## config.mk

```make
export PLATFORM = ihp-sg13g2
export DESIGN_NAME = busy_table_param_flat
export DESIGN_NICKNAME = d
export VERILOG_FILES = /design/src/rtl/busy_table_param_pkg.sv /design/src/rtl/busy_table_param_if.sv /design/src/rtl/busy_table_param_lookup_port.sv /design/src/rtl/busy_table_param.sv /design/src/flat_wrapper.sv
export SDC_FILE = /design/constraint.sdc
export NUM_CORES = 2
export LEC_CHECK = 0
export BUFFER_PORTS_ARGS = -buffer_cell sg13g2_buf_2
export CORE_AREA = 25 25 484 487
export CTS_CLUSTER_SIZE = 8
export DETAILED_ROUTE_END_ITERATION = 10
export DIE_AREA = 0 0 509 512
export PLACE_DENSITY = 0.55
export RECOVER_POWER = 50
export SETUP_SLACK_MARGIN = 0.2
export SYNTH_ARGS = -nofsm -noshare
export SYNTH_HDL_FRONTEND = slang
export SYNTH_SLANG_ARGS = --single-unit
```

## constraint.sdc

```tcl
create_clock -name clk -period 5.55 [get_ports clk]
set_input_delay 0.2775 -clock clk [delete_from_list [all_inputs] [get_ports clk]]
set_output_delay 0.2775 -clock clk [all_outputs]
set_load 0.02 [all_outputs]
```

## src/rtl/busy_table_param_pkg.sv

```systemverilog
// Shared defaults and helpers for the parametrised rename-stage busy table.
package busy_table_param_pkg;

    localparam int NUM_PREG_D = 128;
    localparam int PRW_D      = 7;
    localparam int RN_W_D     = 4;
    localparam int WK_W_D     = 7;
    localparam int CNT_W_D    = 8;

    // Mask with the lowest n bits set; selects the slots older than slot n.
    function automatic logic [31:0] lower_mask(input int n);
        return (32'd1 << n) - 32'd1;
    endfunction

endpackage

```

## src/rtl/busy_table_param_if.sv

```systemverilog
// Rename-group bus between the rename stage (master) and the busy table (slave).
interface busy_table_param_if
    import busy_table_param_pkg::*;
#(
    parameter int PRW   = PRW_D,
    parameter int RN_W  = RN_W_D,
    parameter int WK_W  = WK_W_D,
    parameter int CNT_W = CNT_W_D
);
    logic                     busy_stop;
    logic                     busy_flash;
    logic [WK_W-1:0]          unbusy_able;
    logic [WK_W*PRW-1:0]      unbusy_addr;
    logic [RN_W*2-1:0]        src_able;
    logic [RN_W*2*PRW-1:0]    src_addr;
    logic [RN_W-1:0]          rd_able;
    logic [RN_W*PRW-1:0]      rd_addr;

    logic [RN_W*2-1:0]        src_busy_out;
    logic [RN_W*2-1:0]        src_able_out;
    logic [RN_W*2*PRW-1:0]    src_addr_out;
    logic [RN_W-1:0]          rd_able_out;
    logic [RN_W*PRW-1:0]      rd_addr_out;
    logic [CNT_W-1:0]         busy_cnt;

    modport master (
        output busy_stop, busy_flash, unbusy_able, unbusy_addr,
               src_able, src_addr, rd_able, rd_addr,
        input  src_busy_out, src_able_out, src_addr_out,
               rd_able_out, rd_addr_out, busy_cnt
    );

    modport slave (
        input  busy_stop, busy_flash, unbusy_able, unbusy_addr,
               src_able, src_addr, rd_able, rd_addr,
        output src_busy_out, src_able_out, src_addr_out,
               rd_able_out, rd_addr_out, busy_cnt
    );

endinterface

```

## src/rtl/busy_table_param_lookup_port.sv

```systemverilog
// One source-operand readiness lookup with wakeup and older-slot bypass.
module busy_lookup_port #(
    parameter int PRW  = 7,
    parameter int RN_W = 4,
    parameter int WK_W = 7
) (
    input  logic                 src_able,
    input  logic [PRW-1:0]       src_addr,
    input  logic                 busy_bit,
    input  logic                 flash,
    input  logic [WK_W-1:0]      unbusy_able,
    input  logic [WK_W*PRW-1:0]  unbusy_addr,
    input  logic [RN_W-1:0]      older_able,
    input  logic [RN_W*PRW-1:0]  rd_addr,
    output logic                 src_busy
);

    logic wake_hit;
    logic older_hit;

    always_comb begin
        wake_hit  = 1'b0;
        older_hit = 1'b0;
        for (int k = 0; k < WK_W; k++) begin
            if (unbusy_able[k] && (unbusy_addr[k*PRW +: PRW] == src_addr))
                wake_hit = 1'b1;
        end
        // older_able already excludes this slot and every younger one
        for (int t = 0; t < RN_W; t++) begin
            if (older_able[t] && (rd_addr[t*PRW +: PRW] == src_addr))
                older_hit = 1'b1;
        end
        src_busy = !flash && src_able && (src_addr != '0)
                   && ((busy_bit && !wake_hit) || older_hit);
    end

endmodule

```

## src/rtl/busy_table_param.sv

```systemverilog
// Physical-register busy table with lookup bypass and busy counter.
// Define BUSY_OUTREG_EN to register every output except busy_cnt.
module busy_table_param
    import busy_table_param_pkg::*;
#(
    parameter int NUM_PREG = NUM_PREG_D,
    parameter int PRW      = PRW_D,
    parameter int RN_W     = RN_W_D,
    parameter int WK_W     = WK_W_D,
    parameter int CNT_W    = CNT_W_D
) (
    input  logic               clk,
    input  logic               rst,
    busy_table_param_if.slave  bus
);

    logic [NUM_PREG-1:0] busy_reg;
    logic [NUM_PREG-1:0] busy_next;
    logic [NUM_PREG-1:0] set_vec;
    logic [NUM_PREG-1:0] clr_vec;
    logic [CNT_W-1:0]    busy_cnt_reg;
    logic [CNT_W-1:0]    cnt_next;
    logic [RN_W*2-1:0]   src_busy_comb;

    // Allocation is applied after wakeup so it wins on a same-preg collision.
    always_comb begin
        set_vec = '0;
        clr_vec = '0;
        for (int s = 0; s < RN_W; s++) begin
            if (!bus.busy_stop && bus.rd_able[s])
                set_vec[bus.rd_addr[s*PRW +: PRW]] = 1'b1;
        end
        for (int k = 0; k < WK_W; k++) begin
            if (bus.unbusy_able[k])
                clr_vec[bus.unbusy_addr[k*PRW +: PRW]] = 1'b1;
        end
        busy_next    = bus.busy_flash ? '0 : ((busy_reg & ~clr_vec) | set_vec);
        busy_next[0] = 1'b0;
        cnt_next = '0;
        for (int p = 0; p < NUM_PREG; p++)
            cnt_next = cnt_next + CNT_W'(busy_next[p]);
    end

    always_ff @(posedge clk or posedge rst) begin
        if (rst) begin
            busy_reg     <= '0;
            busy_cnt_reg <= '0;
        end else begin
            busy_reg     <= busy_next;
            busy_cnt_reg <= cnt_next;
        end
    end

    assign bus.busy_cnt = busy_cnt_reg;

    generate
        for (genvar gi = 0; gi < RN_W*2; gi++) begin : g_lookup
            busy_lookup_port #(
                .PRW  (PRW),
                .RN_W (RN_W),
                .WK_W (WK_W)
            ) u_port (
                .src_able    (bus.src_able[gi]),
                .src_addr    (bus.src_addr[gi*PRW +: PRW]),
                .busy_bit    (busy_reg[bus.src_addr[gi*PRW +: PRW]]),
                .flash       (bus.busy_flash),
                .unbusy_able (bus.unbusy_able),
                .unbusy_addr (bus.unbusy_addr),
                .older_able  (bus.rd_able & RN_W'(lower_mask(gi/2))),
                .rd_addr     (bus.rd_addr),
                .src_busy    (src_busy_comb[gi])
            );
        end
    endgenerate

`ifdef BUSY_OUTREG_EN
    logic [RN_W*2-1:0]     src_busy_reg;
    logic [RN_W*2-1:0]     src_able_reg;
    logic [RN_W*2*PRW-1:0] src_addr_reg;
    logic [RN_W-1:0]       rd_able_reg;
    logic [RN_W*PRW-1:0]   rd_addr_reg;

    // Flush beats stall so no stale valid survives a stalled flush.
    always_ff @(posedge clk or posedge rst) begin
        if (rst) begin
            src_busy_reg <= '0;
            src_able_reg <= '0;
            src_addr_reg <= '0;
            rd_able_reg  <= '0;
            rd_addr_reg  <= '0;
        end else if (bus.busy_flash) begin
            src_busy_reg <= '0;
            src_able_reg <= '0;
            rd_able_reg  <= '0;
        end else if (!bus.busy_stop) begin
            src_busy_reg <= src_busy_comb;
            src_able_reg <= bus.src_able;
            src_addr_reg <= bus.src_addr;
            rd_able_reg  <= bus.rd_able;
            rd_addr_reg  <= bus.rd_addr;
        end
    end

    assign bus.src_busy_out = src_busy_reg;
    assign bus.src_able_out = src_able_reg;
    assign bus.src_addr_out = src_addr_reg;
    assign bus.rd_able_out  = rd_able_reg;
    assign bus.rd_addr_out  = rd_addr_reg;
`else
    assign bus.src_busy_out = src_busy_comb;
    assign bus.src_able_out = bus.src_able;
    assign bus.src_addr_out = bus.src_addr;
    assign bus.rd_able_out  = bus.rd_able;
    assign bus.rd_addr_out  = bus.rd_addr;
`endif

endmodule

```

## src/flat_wrapper.sv

```systemverilog
// flat-port wrapper written by rule: the top's interface ports become plain ports
module busy_table_param_flat import busy_table_param_pkg::*;
#(
    parameter int NUM_PREG = NUM_PREG_D,
    parameter int PRW      = PRW_D,
    parameter int RN_W     = RN_W_D,
    parameter int WK_W     = WK_W_D,
    parameter int CNT_W    = CNT_W_D
)
  (clk, rst, bus_busy_stop, bus_busy_flash, bus_unbusy_able, bus_unbusy_addr, bus_src_able, bus_src_addr, bus_rd_able, bus_rd_addr, bus_src_busy_out, bus_src_able_out, bus_src_addr_out, bus_rd_able_out, bus_rd_addr_out, bus_busy_cnt);
  busy_table_param_if #(.PRW(PRW), .RN_W(RN_W), .WK_W(WK_W), .CNT_W(CNT_W)) bus_i ();
  input  logic clk;
  input  logic rst;
  input wire logic [$bits(bus_i.busy_stop)-1:0] bus_busy_stop;
  input wire logic [$bits(bus_i.busy_flash)-1:0] bus_busy_flash;
  input wire logic [$bits(bus_i.unbusy_able)-1:0] bus_unbusy_able;
  input wire logic [$bits(bus_i.unbusy_addr)-1:0] bus_unbusy_addr;
  input wire logic [$bits(bus_i.src_able)-1:0] bus_src_able;
  input wire logic [$bits(bus_i.src_addr)-1:0] bus_src_addr;
  input wire logic [$bits(bus_i.rd_able)-1:0] bus_rd_able;
  input wire logic [$bits(bus_i.rd_addr)-1:0] bus_rd_addr;
  output wire logic [$bits(bus_i.src_busy_out)-1:0] bus_src_busy_out;
  output wire logic [$bits(bus_i.src_able_out)-1:0] bus_src_able_out;
  output wire logic [$bits(bus_i.src_addr_out)-1:0] bus_src_addr_out;
  output wire logic [$bits(bus_i.rd_able_out)-1:0] bus_rd_able_out;
  output wire logic [$bits(bus_i.rd_addr_out)-1:0] bus_rd_addr_out;
  output wire logic [$bits(bus_i.busy_cnt)-1:0] bus_busy_cnt;
  assign bus_i.busy_stop = bus_busy_stop;
  assign bus_i.busy_flash = bus_busy_flash;
  assign bus_i.unbusy_able = bus_unbusy_able;
  assign bus_i.unbusy_addr = bus_unbusy_addr;
  assign bus_i.src_able = bus_src_able;
  assign bus_i.src_addr = bus_src_addr;
  assign bus_i.rd_able = bus_rd_able;
  assign bus_i.rd_addr = bus_rd_addr;
  assign bus_src_busy_out = bus_i.src_busy_out;
  assign bus_src_able_out = bus_i.src_able_out;
  assign bus_src_addr_out = bus_i.src_addr_out;
  assign bus_rd_able_out = bus_i.rd_able_out;
  assign bus_rd_addr_out = bus_i.rd_addr_out;
  assign bus_busy_cnt = bus_i.busy_cnt;
  busy_table_param #(.NUM_PREG(NUM_PREG), .PRW(PRW), .RN_W(RN_W), .WK_W(WK_W), .CNT_W(CNT_W)) u_core (.clk(clk), .rst(rst), .bus(bus_i));
endmodule
```

-- After elaboration in Yosys (flattened, before gate mapping)
Index checks and enable logic that the tools add are counted.
- flip-flop bits (word level): 135
- input bits: 156
- output and inout bits: 112
- add/sub/neg operators: 126
- $lt $le $gt $ge: 30
- equality and inequality tests: 68
- mux-type cells: 118
- bitwise logic cells: 12
- reductions and logical operators: 139
- operator list (kind ; number):
    $mux 128 ; 12
    $or 128x128->128 ; 10
    $add 8x1->8 ; 125
    $eq 7x7->1 ; 68
    $lt 7x8->1 const B ; 19
    $and 128x128->128 ; 1
    $not 128->128 ; 1
    $logic_and 1x1->1 ; 115
    $mux 1 ; 87
    $demux 1 s7 ; 11
    $ge 7x1->1 const B ; 11
    $bmux 1 s7 ; 8
    $reduce_bool 7->1 ; 8
    $logic_not 1->1 ; 10
    $logic_or 1x1->1 ; 6
    $add 1x1->2 ; 1

-- Depth between registers and ports, before layout
- depth after elaboration: 147
- gate-level depth with buffers: 37
- depth with buffers taken out: 25

-- By module
Synthesis repeated with hierarchy kept, for this count alone.
- cells, all modules: 6278
- area, all modules: 84184.0 µm²
- by module, submodules not included (module ; times used ; cells an instance ; area each (µm²) ; seq. area each (µm²)):
    busy_table_param ; 1 ; 5310 ; 69626.2 ; 6564.5
    busy_lookup_port ; 8 ; 121 ; 1819.7 ; 0.0

-- Worst setup path after synthesis
OpenSTA, ideal clock, no wires.
- path kind: input to register
- from: input bus_unbusy_addr[2]
- to: register u_core.busy_cnt_reg[4] (netlist: u_core.bus.busy_cnt[4])
- setup time: 129 ps
- data arrival time: 4061 ps
- data required time: 5421 ps
- path slack: 1359 ps
- cell stages on the path: 32
- path buffers: 8
- cell sequence: buf_8 nor2b_2 buf_8 and2_1 buf_8 a21o_1 or4_1 buf_4 and3_1 buf_4 nor2_2 xor2_1 xnor2_1 a21o_2 and4_1 or3_1 buf_1 and4_1 buf_1 nor2_2 xnor2_1 xnor2_1 xor2_1 a21o_1 a221oi_1 xor2_1 xnor2_1 a221oi_1 buf_4 a21o_1 a221oi_1 xnor2_1
- cells in the longest elaborated chain, start to end: 147
- elaborated cells between the ends (all ways): 148
- RTL lines (what ; RTL line ; source):
    start: declaration ; flat_wrapper.sv:17 ; input wire logic [$bits(bus_i.unbusy_addr)-1:0] bus_unbusy_addr;
    $lt 7x8->1 (not written as such) / $ge 7x1->1 (equally long branches) ; busy_table_param.sv:35 ; clr_vec[bus.unbusy_addr[k*PRW +: PRW]] = 1'b1;
    $logic_and 1x1->1 (not written as such) ; busy_table_param.sv:35 ;
    $mux 1 (not written as such) ; busy_table_param.sv:35 ;
    $demux 1 s7 (*) ; busy_table_param.sv:35 ;
    $mux 128 (*) ; busy_table_param.sv:34 ; if (bus.unbusy_able[k])
    $or 128x128->128 (no source line) ; - ;
    $mux 128 (*) ; busy_table_param.sv:34 ;
    $or 128x128->128 (no source line) ; - ;
    [... 9 more ...] ; - ;
    $not 128->128 (*) ; busy_table_param.sv:37 ; busy_next = bus.busy_flash ? '0 : ((busy_reg & ~clr_vec) | set_vec);
    $and 128x128->128 (*) ; busy_table_param.sv:37 ;
    $or 128x128->128 (*) ; busy_table_param.sv:37 ;
    $mux 128 (*) ; busy_table_param.sv:37 ;
    $add 1x1->2 ; busy_table_param.sv:41 ; cnt_next = cnt_next + CNT_W'(busy_next[p]);
    $add 8x1->8 (124 in a row) ; busy_table_param.sv:41 ;
    $add 8x1->8 (*) ; busy_table_param.sv:41 ;
    net u_core.cnt_next[4] ; busy_table_param.sv:22 ; logic [CNT_W-1:0] cnt_next;
    end signal: assignment ; busy_table_param.sv:50 ; busy_cnt_reg <= cnt_next;
    end: declaration ; busy_table_param.sv:21 ; logic [CNT_W-1:0] busy_cnt_reg;
Mark *: on every way through the listed nets, which the timed path passes. The rest lies on a longest branch.

-- Worst setup path in the final report
- from: input bus_busy_stop
- to: register u_core.busy_cnt_reg[5] (netlist: u_core.bus.busy_cnt[5])
- cells in the longest elaborated chain, start to end: 137
- elaborated cells between the ends (all ways): 140
- RTL lines (what ; RTL line ; source):
    start: declaration ; flat_wrapper.sv:14 ; input wire logic [$bits(bus_i.busy_stop)-1:0] bus_busy_stop;
    $logic_not 1->1 (*) ; busy_table_param.sv:30 ; if (!bus.busy_stop && bus.rd_able[s])
    $logic_and 1x1->1 ; busy_table_param.sv:30 ;
    $mux 128 ; busy_table_param.sv:30 ;
    $or 128x128->128 (no source line) ; - ;
    $mux 128 ; busy_table_param.sv:30 ;
    $or 128x128->128 (no source line) ; - ;
    $mux 128 ; busy_table_param.sv:30 ;
    $or 128x128->128 (no source line) ; - ;
    $mux 128 (*) ; busy_table_param.sv:30 ;
    $or 128x128->128 (*) ; busy_table_param.sv:37 ;
    $mux 128 (*) ; busy_table_param.sv:37 ;
    $add 1x1->2 ; busy_table_param.sv:41 ;
    $add 8x1->8 (124 in a row) ; busy_table_param.sv:41 ;
    $add 8x1->8 (*) ; busy_table_param.sv:41 ;
    net u_core.cnt_next[5] ; busy_table_param.sv:22 ;
Marked as above.

==> out/results.ini <==
[synthesis]
yosys.area.top_type = sg13g2_mux4_1
yosysTopAreaCellShare_pct = 17.1
synthesis.yosys.warnings = 1
synth-main-ff-cell = sg13g2_dfrbpq_1
count_of_state_elements_after_synthesis = 134
synth_cells = 5449
syn-cell-area_um2 = 73100
seq_area_frac_synth_pct = 8.98
synth_area_per_cell_um2 = 13.4
synthDistinctLibCells = 41
syn_nets = 5605
netlist_top_cells_area = sg13g2_mux4_1, sg13g2_dfrbpq_1, sg13g2_xnor2_1

[timing]
fmax_mhz = 198
totalNegativeSetupSlack_ns = 0
worst_slack_ns = 0.502
final_max_slew_viol_count = 0
period_share_pct = 91.0
pins_over_their_fanout_limit = 1
hold_violations = 0
max_slew_margin_pct = 74.4
timing.clock.skew_ns = 0.00561
timing.final.crit_period_ns = 5.05
setup-violations-final = 0
rsz0062_at_grt = false
pin_slew_with_the_least_headroom_to_its_limit_ns = 0.643

[clock_tree]
cts_sinks = 134
clk_path_buf_depth = 3
tritoncts = done
cts-htree-levels = 5
cts_bufs_inserted = 49
cts_hold_repair.buffers = 0
worstSkewPairLatency_ns = 0.31
clock_tree_root_buffer_cell = sg13g2_buf_16
reg_clk_slew_reported_paths_ns = 0.02

[placement]
detailedPlace.worstSlack_ns = 0.0994
port_buffers = 266
dp.final_hpwl_um = 255000
place_inst = 5357
place.gp.congestion = 0.744

[critical_path]
cell_count_along_the_critical_path = 29
data_arrival_time_of_the_worst_path_ns = 5.22
timing.critical_path.mode_cell = sg13g2_xnor2_1
worstPathMaxFanout = 7
crit_slowest_cell = sg13g2_a221oi_1
critical-path-top-delay-family = simple AND/OR/NAND/NOR gates
delay_of_the_slowest_critical_path_stage_ns = 0.42
start_to_end_type_of_the_worst_setup_path = input pin to flop
cp-end-kind = flop
rr_worst_depth = 25
worstPathRequired_ns = 5.72
timing.critical_path.from_type = input pin
critPathBufInv = 5

[grt]
grtUsagemetal3_pct = 22.4
global_route.peak_usage_layer = Metal2
grt_max_degree = 17
gr-usage-metal2_pct = 30.4
global_route.usage.total_pct = 14.3
grt-ovfl-total = 0
vias_in_the_first_global_route = 43744
metal4_use_gr_pct = 3.82
grt_pass1_wl_um = 407000
grt_antenna_before_repair = 1

[die]
die_x_um = 509
io-pin-count = 268
fp-row-count = 121
initial_core_utilization_pct = 34.9
floorplan.die.height_um = 512
design.die.area_um2 = 261000
well_tap_count = 0
core_region_area_um2 = 210000

[min_path]
hold_path_depth = 2
hp-class = input pin to flop

[route]
routed-wl-metal3_um = 128000
firstDrtPassIters = 6
metal2_length_um = 117000
routed_wirelength_um = 304000
avgRoutedWirePerCell_um = 55.7
post_detailed_route_drc_marker_count = 0
avgViaCountPerCell = 8.79
detail_route.iter0.violations = 6950
route.antenna.remaining_nets = 0
dr_total_vias = 47901
metal4WireLength_um = 45900

[final_layout]
filler_cell_count = 14119
diodes = 0
nets = 5600
layoutNonFillerInstCount = 5448
finalCoreUtilization_pct = 33.9
final_layout_size_suffix_gt1_share_pct = 7.51
largest_reg_flops = 127
layout.cells.most_common_list = sg13g2_buf_1, sg13g2_a22oi_1, sg13g2_xnor2_1
area_growth_pct = -2.82
layout.cells.most_common = sg13g2_buf_1

[power_and_ir_drop]
worst_ir_drop_vdd_uv = 15300
static-leakage-power_uw = 8.90
p_per_area_nw_per_um2 = 65.5
report.power.total_uw = 4660

[run_status]
status = finished with violations
violated_checks = fanout limit

[job]
max_cap_viol_count = 0

[metal layers]
layer | part of all wire (%) | up-vias
Metal4 | 15 | 845
Metal2 | 38 | 22297
Metal5 | 4.4 | -
Metal1 | - | 19988
Metal3 | 42 | 4771
[cell type report]
type	instances	area (um^2)	share of cell area (%)
Multi-Input combinational cell	4007	52900	74.4
Sequential cell	134	6560	9.24
Tie cell	1	7.26	0.0102
Timing Repair Buffer	1117	8620	12.1
Inverter	134	729	1.03
Clock buffer	49	2220	3.13
Clock inverter	6	32.7	0.0460
[power by group]
group	internal, uW	switching [uW]
Combinational	631	916
Clock	1280	481
Sequential	1330	7.62
Total	3240	1400
[worst paths after layout]
kind                                     startpoint                endpoint  slack, ns
max in group asynchronous                       rst    u_core.busy_reg[121]       3.81
worst max register to register  u_core.busy_reg[31]  u_core.bus.busy_cnt[5]       0.95
min in group asynchronous                       rst     u_core.busy_reg[18]       0.38
worst min-delay path                 bus_busy_flash     u_core.busy_reg[55]       0.26
worst max-delay path                  bus_busy_stop  u_core.bus.busy_cnt[5]       0.50
worst min register to register  u_core.busy_reg[49]     u_core.busy_reg[49]       0.42
[worst register-to-register path, delay by kind of cell, from the launching register on]
| family | cells | stage delay, ns |
|---|---|---|
| XOR/XNOR | 11 | 1.94 |
| AND/OR/NAND/NOR | 7 | 0.94 |
| AO/OA/AOI/OAI | 4 | 0.70 |
| buffers and inverters | 3 | 0.57 |
| flip-flops | 1 | 0.32 |
[cells by family (layout without fill, tap and decap cells)]
kind of cell / count (synthesis) / after routing / synth area share [%]
mux: 350 / 350 / 17.6
other cells: 1 / 1 / 0.00993
buf+inv: 1307 / 1306 / 18.8
xor+xnor: 670 / 670 / 13.3
compound gates: 961 / 961 / 13.8
simple gates: 2026 / 2026 / 27.5
flops: 134 / 134 / 8.98
[stage by stage]
stage          instance area [um^2]  hold slack, ns
3_3_place_gp                  68600           0.368
3_5_place_dp                  68600           0.383
6_report                      71100           0.260
2_1_floorplan                 73100           0.447
5_1_grt                       71100           0.255
4_1_cts                       70900           0.233
[synth_stat cells, types with 75 or more instances]
| cell type | instances |
|---|---|
| sg13g2_nand3_1 | 251 |
| sg13g2_dfrbpq_1 | 134 |
| sg13g2_nand4_1 | 374 |
| sg13g2_inv_1 | 134 |
| sg13g2_nand2_1 | 150 |
| sg13g2_and4_1 | 84 |
| sg13g2_buf_1 | 608 |
| sg13g2_a21o_1 | 78 |
| sg13g2_buf_8 | 140 |
| sg13g2_a22oi_1 | 465 |
| sg13g2_and2_1 | 215 |
| sg13g2_nor3_1 | 75 |
| sg13g2_xor2_1 | 269 |
| sg13g2_buf_4 | 208 |
| sg13g2_nor4_1 | 226 |
| sg13g2_o21ai_1 | 144 |
| sg13g2_xnor2_1 | 401 |
| sg13g2_buf_2 | 209 |
| sg13g2_mux4_1 | 328 |
| sg13g2_a21oi_1 | 228 |
| sg13g2_nor2_1 | 240 |
[what timing repair did]
item / CTS / global route
setup endpoints to repair: 0 / 4
resized for setup: 0 / 11
setup buffers: 0 / 36
Note: power is estimated with default switching activity, not from simulation.
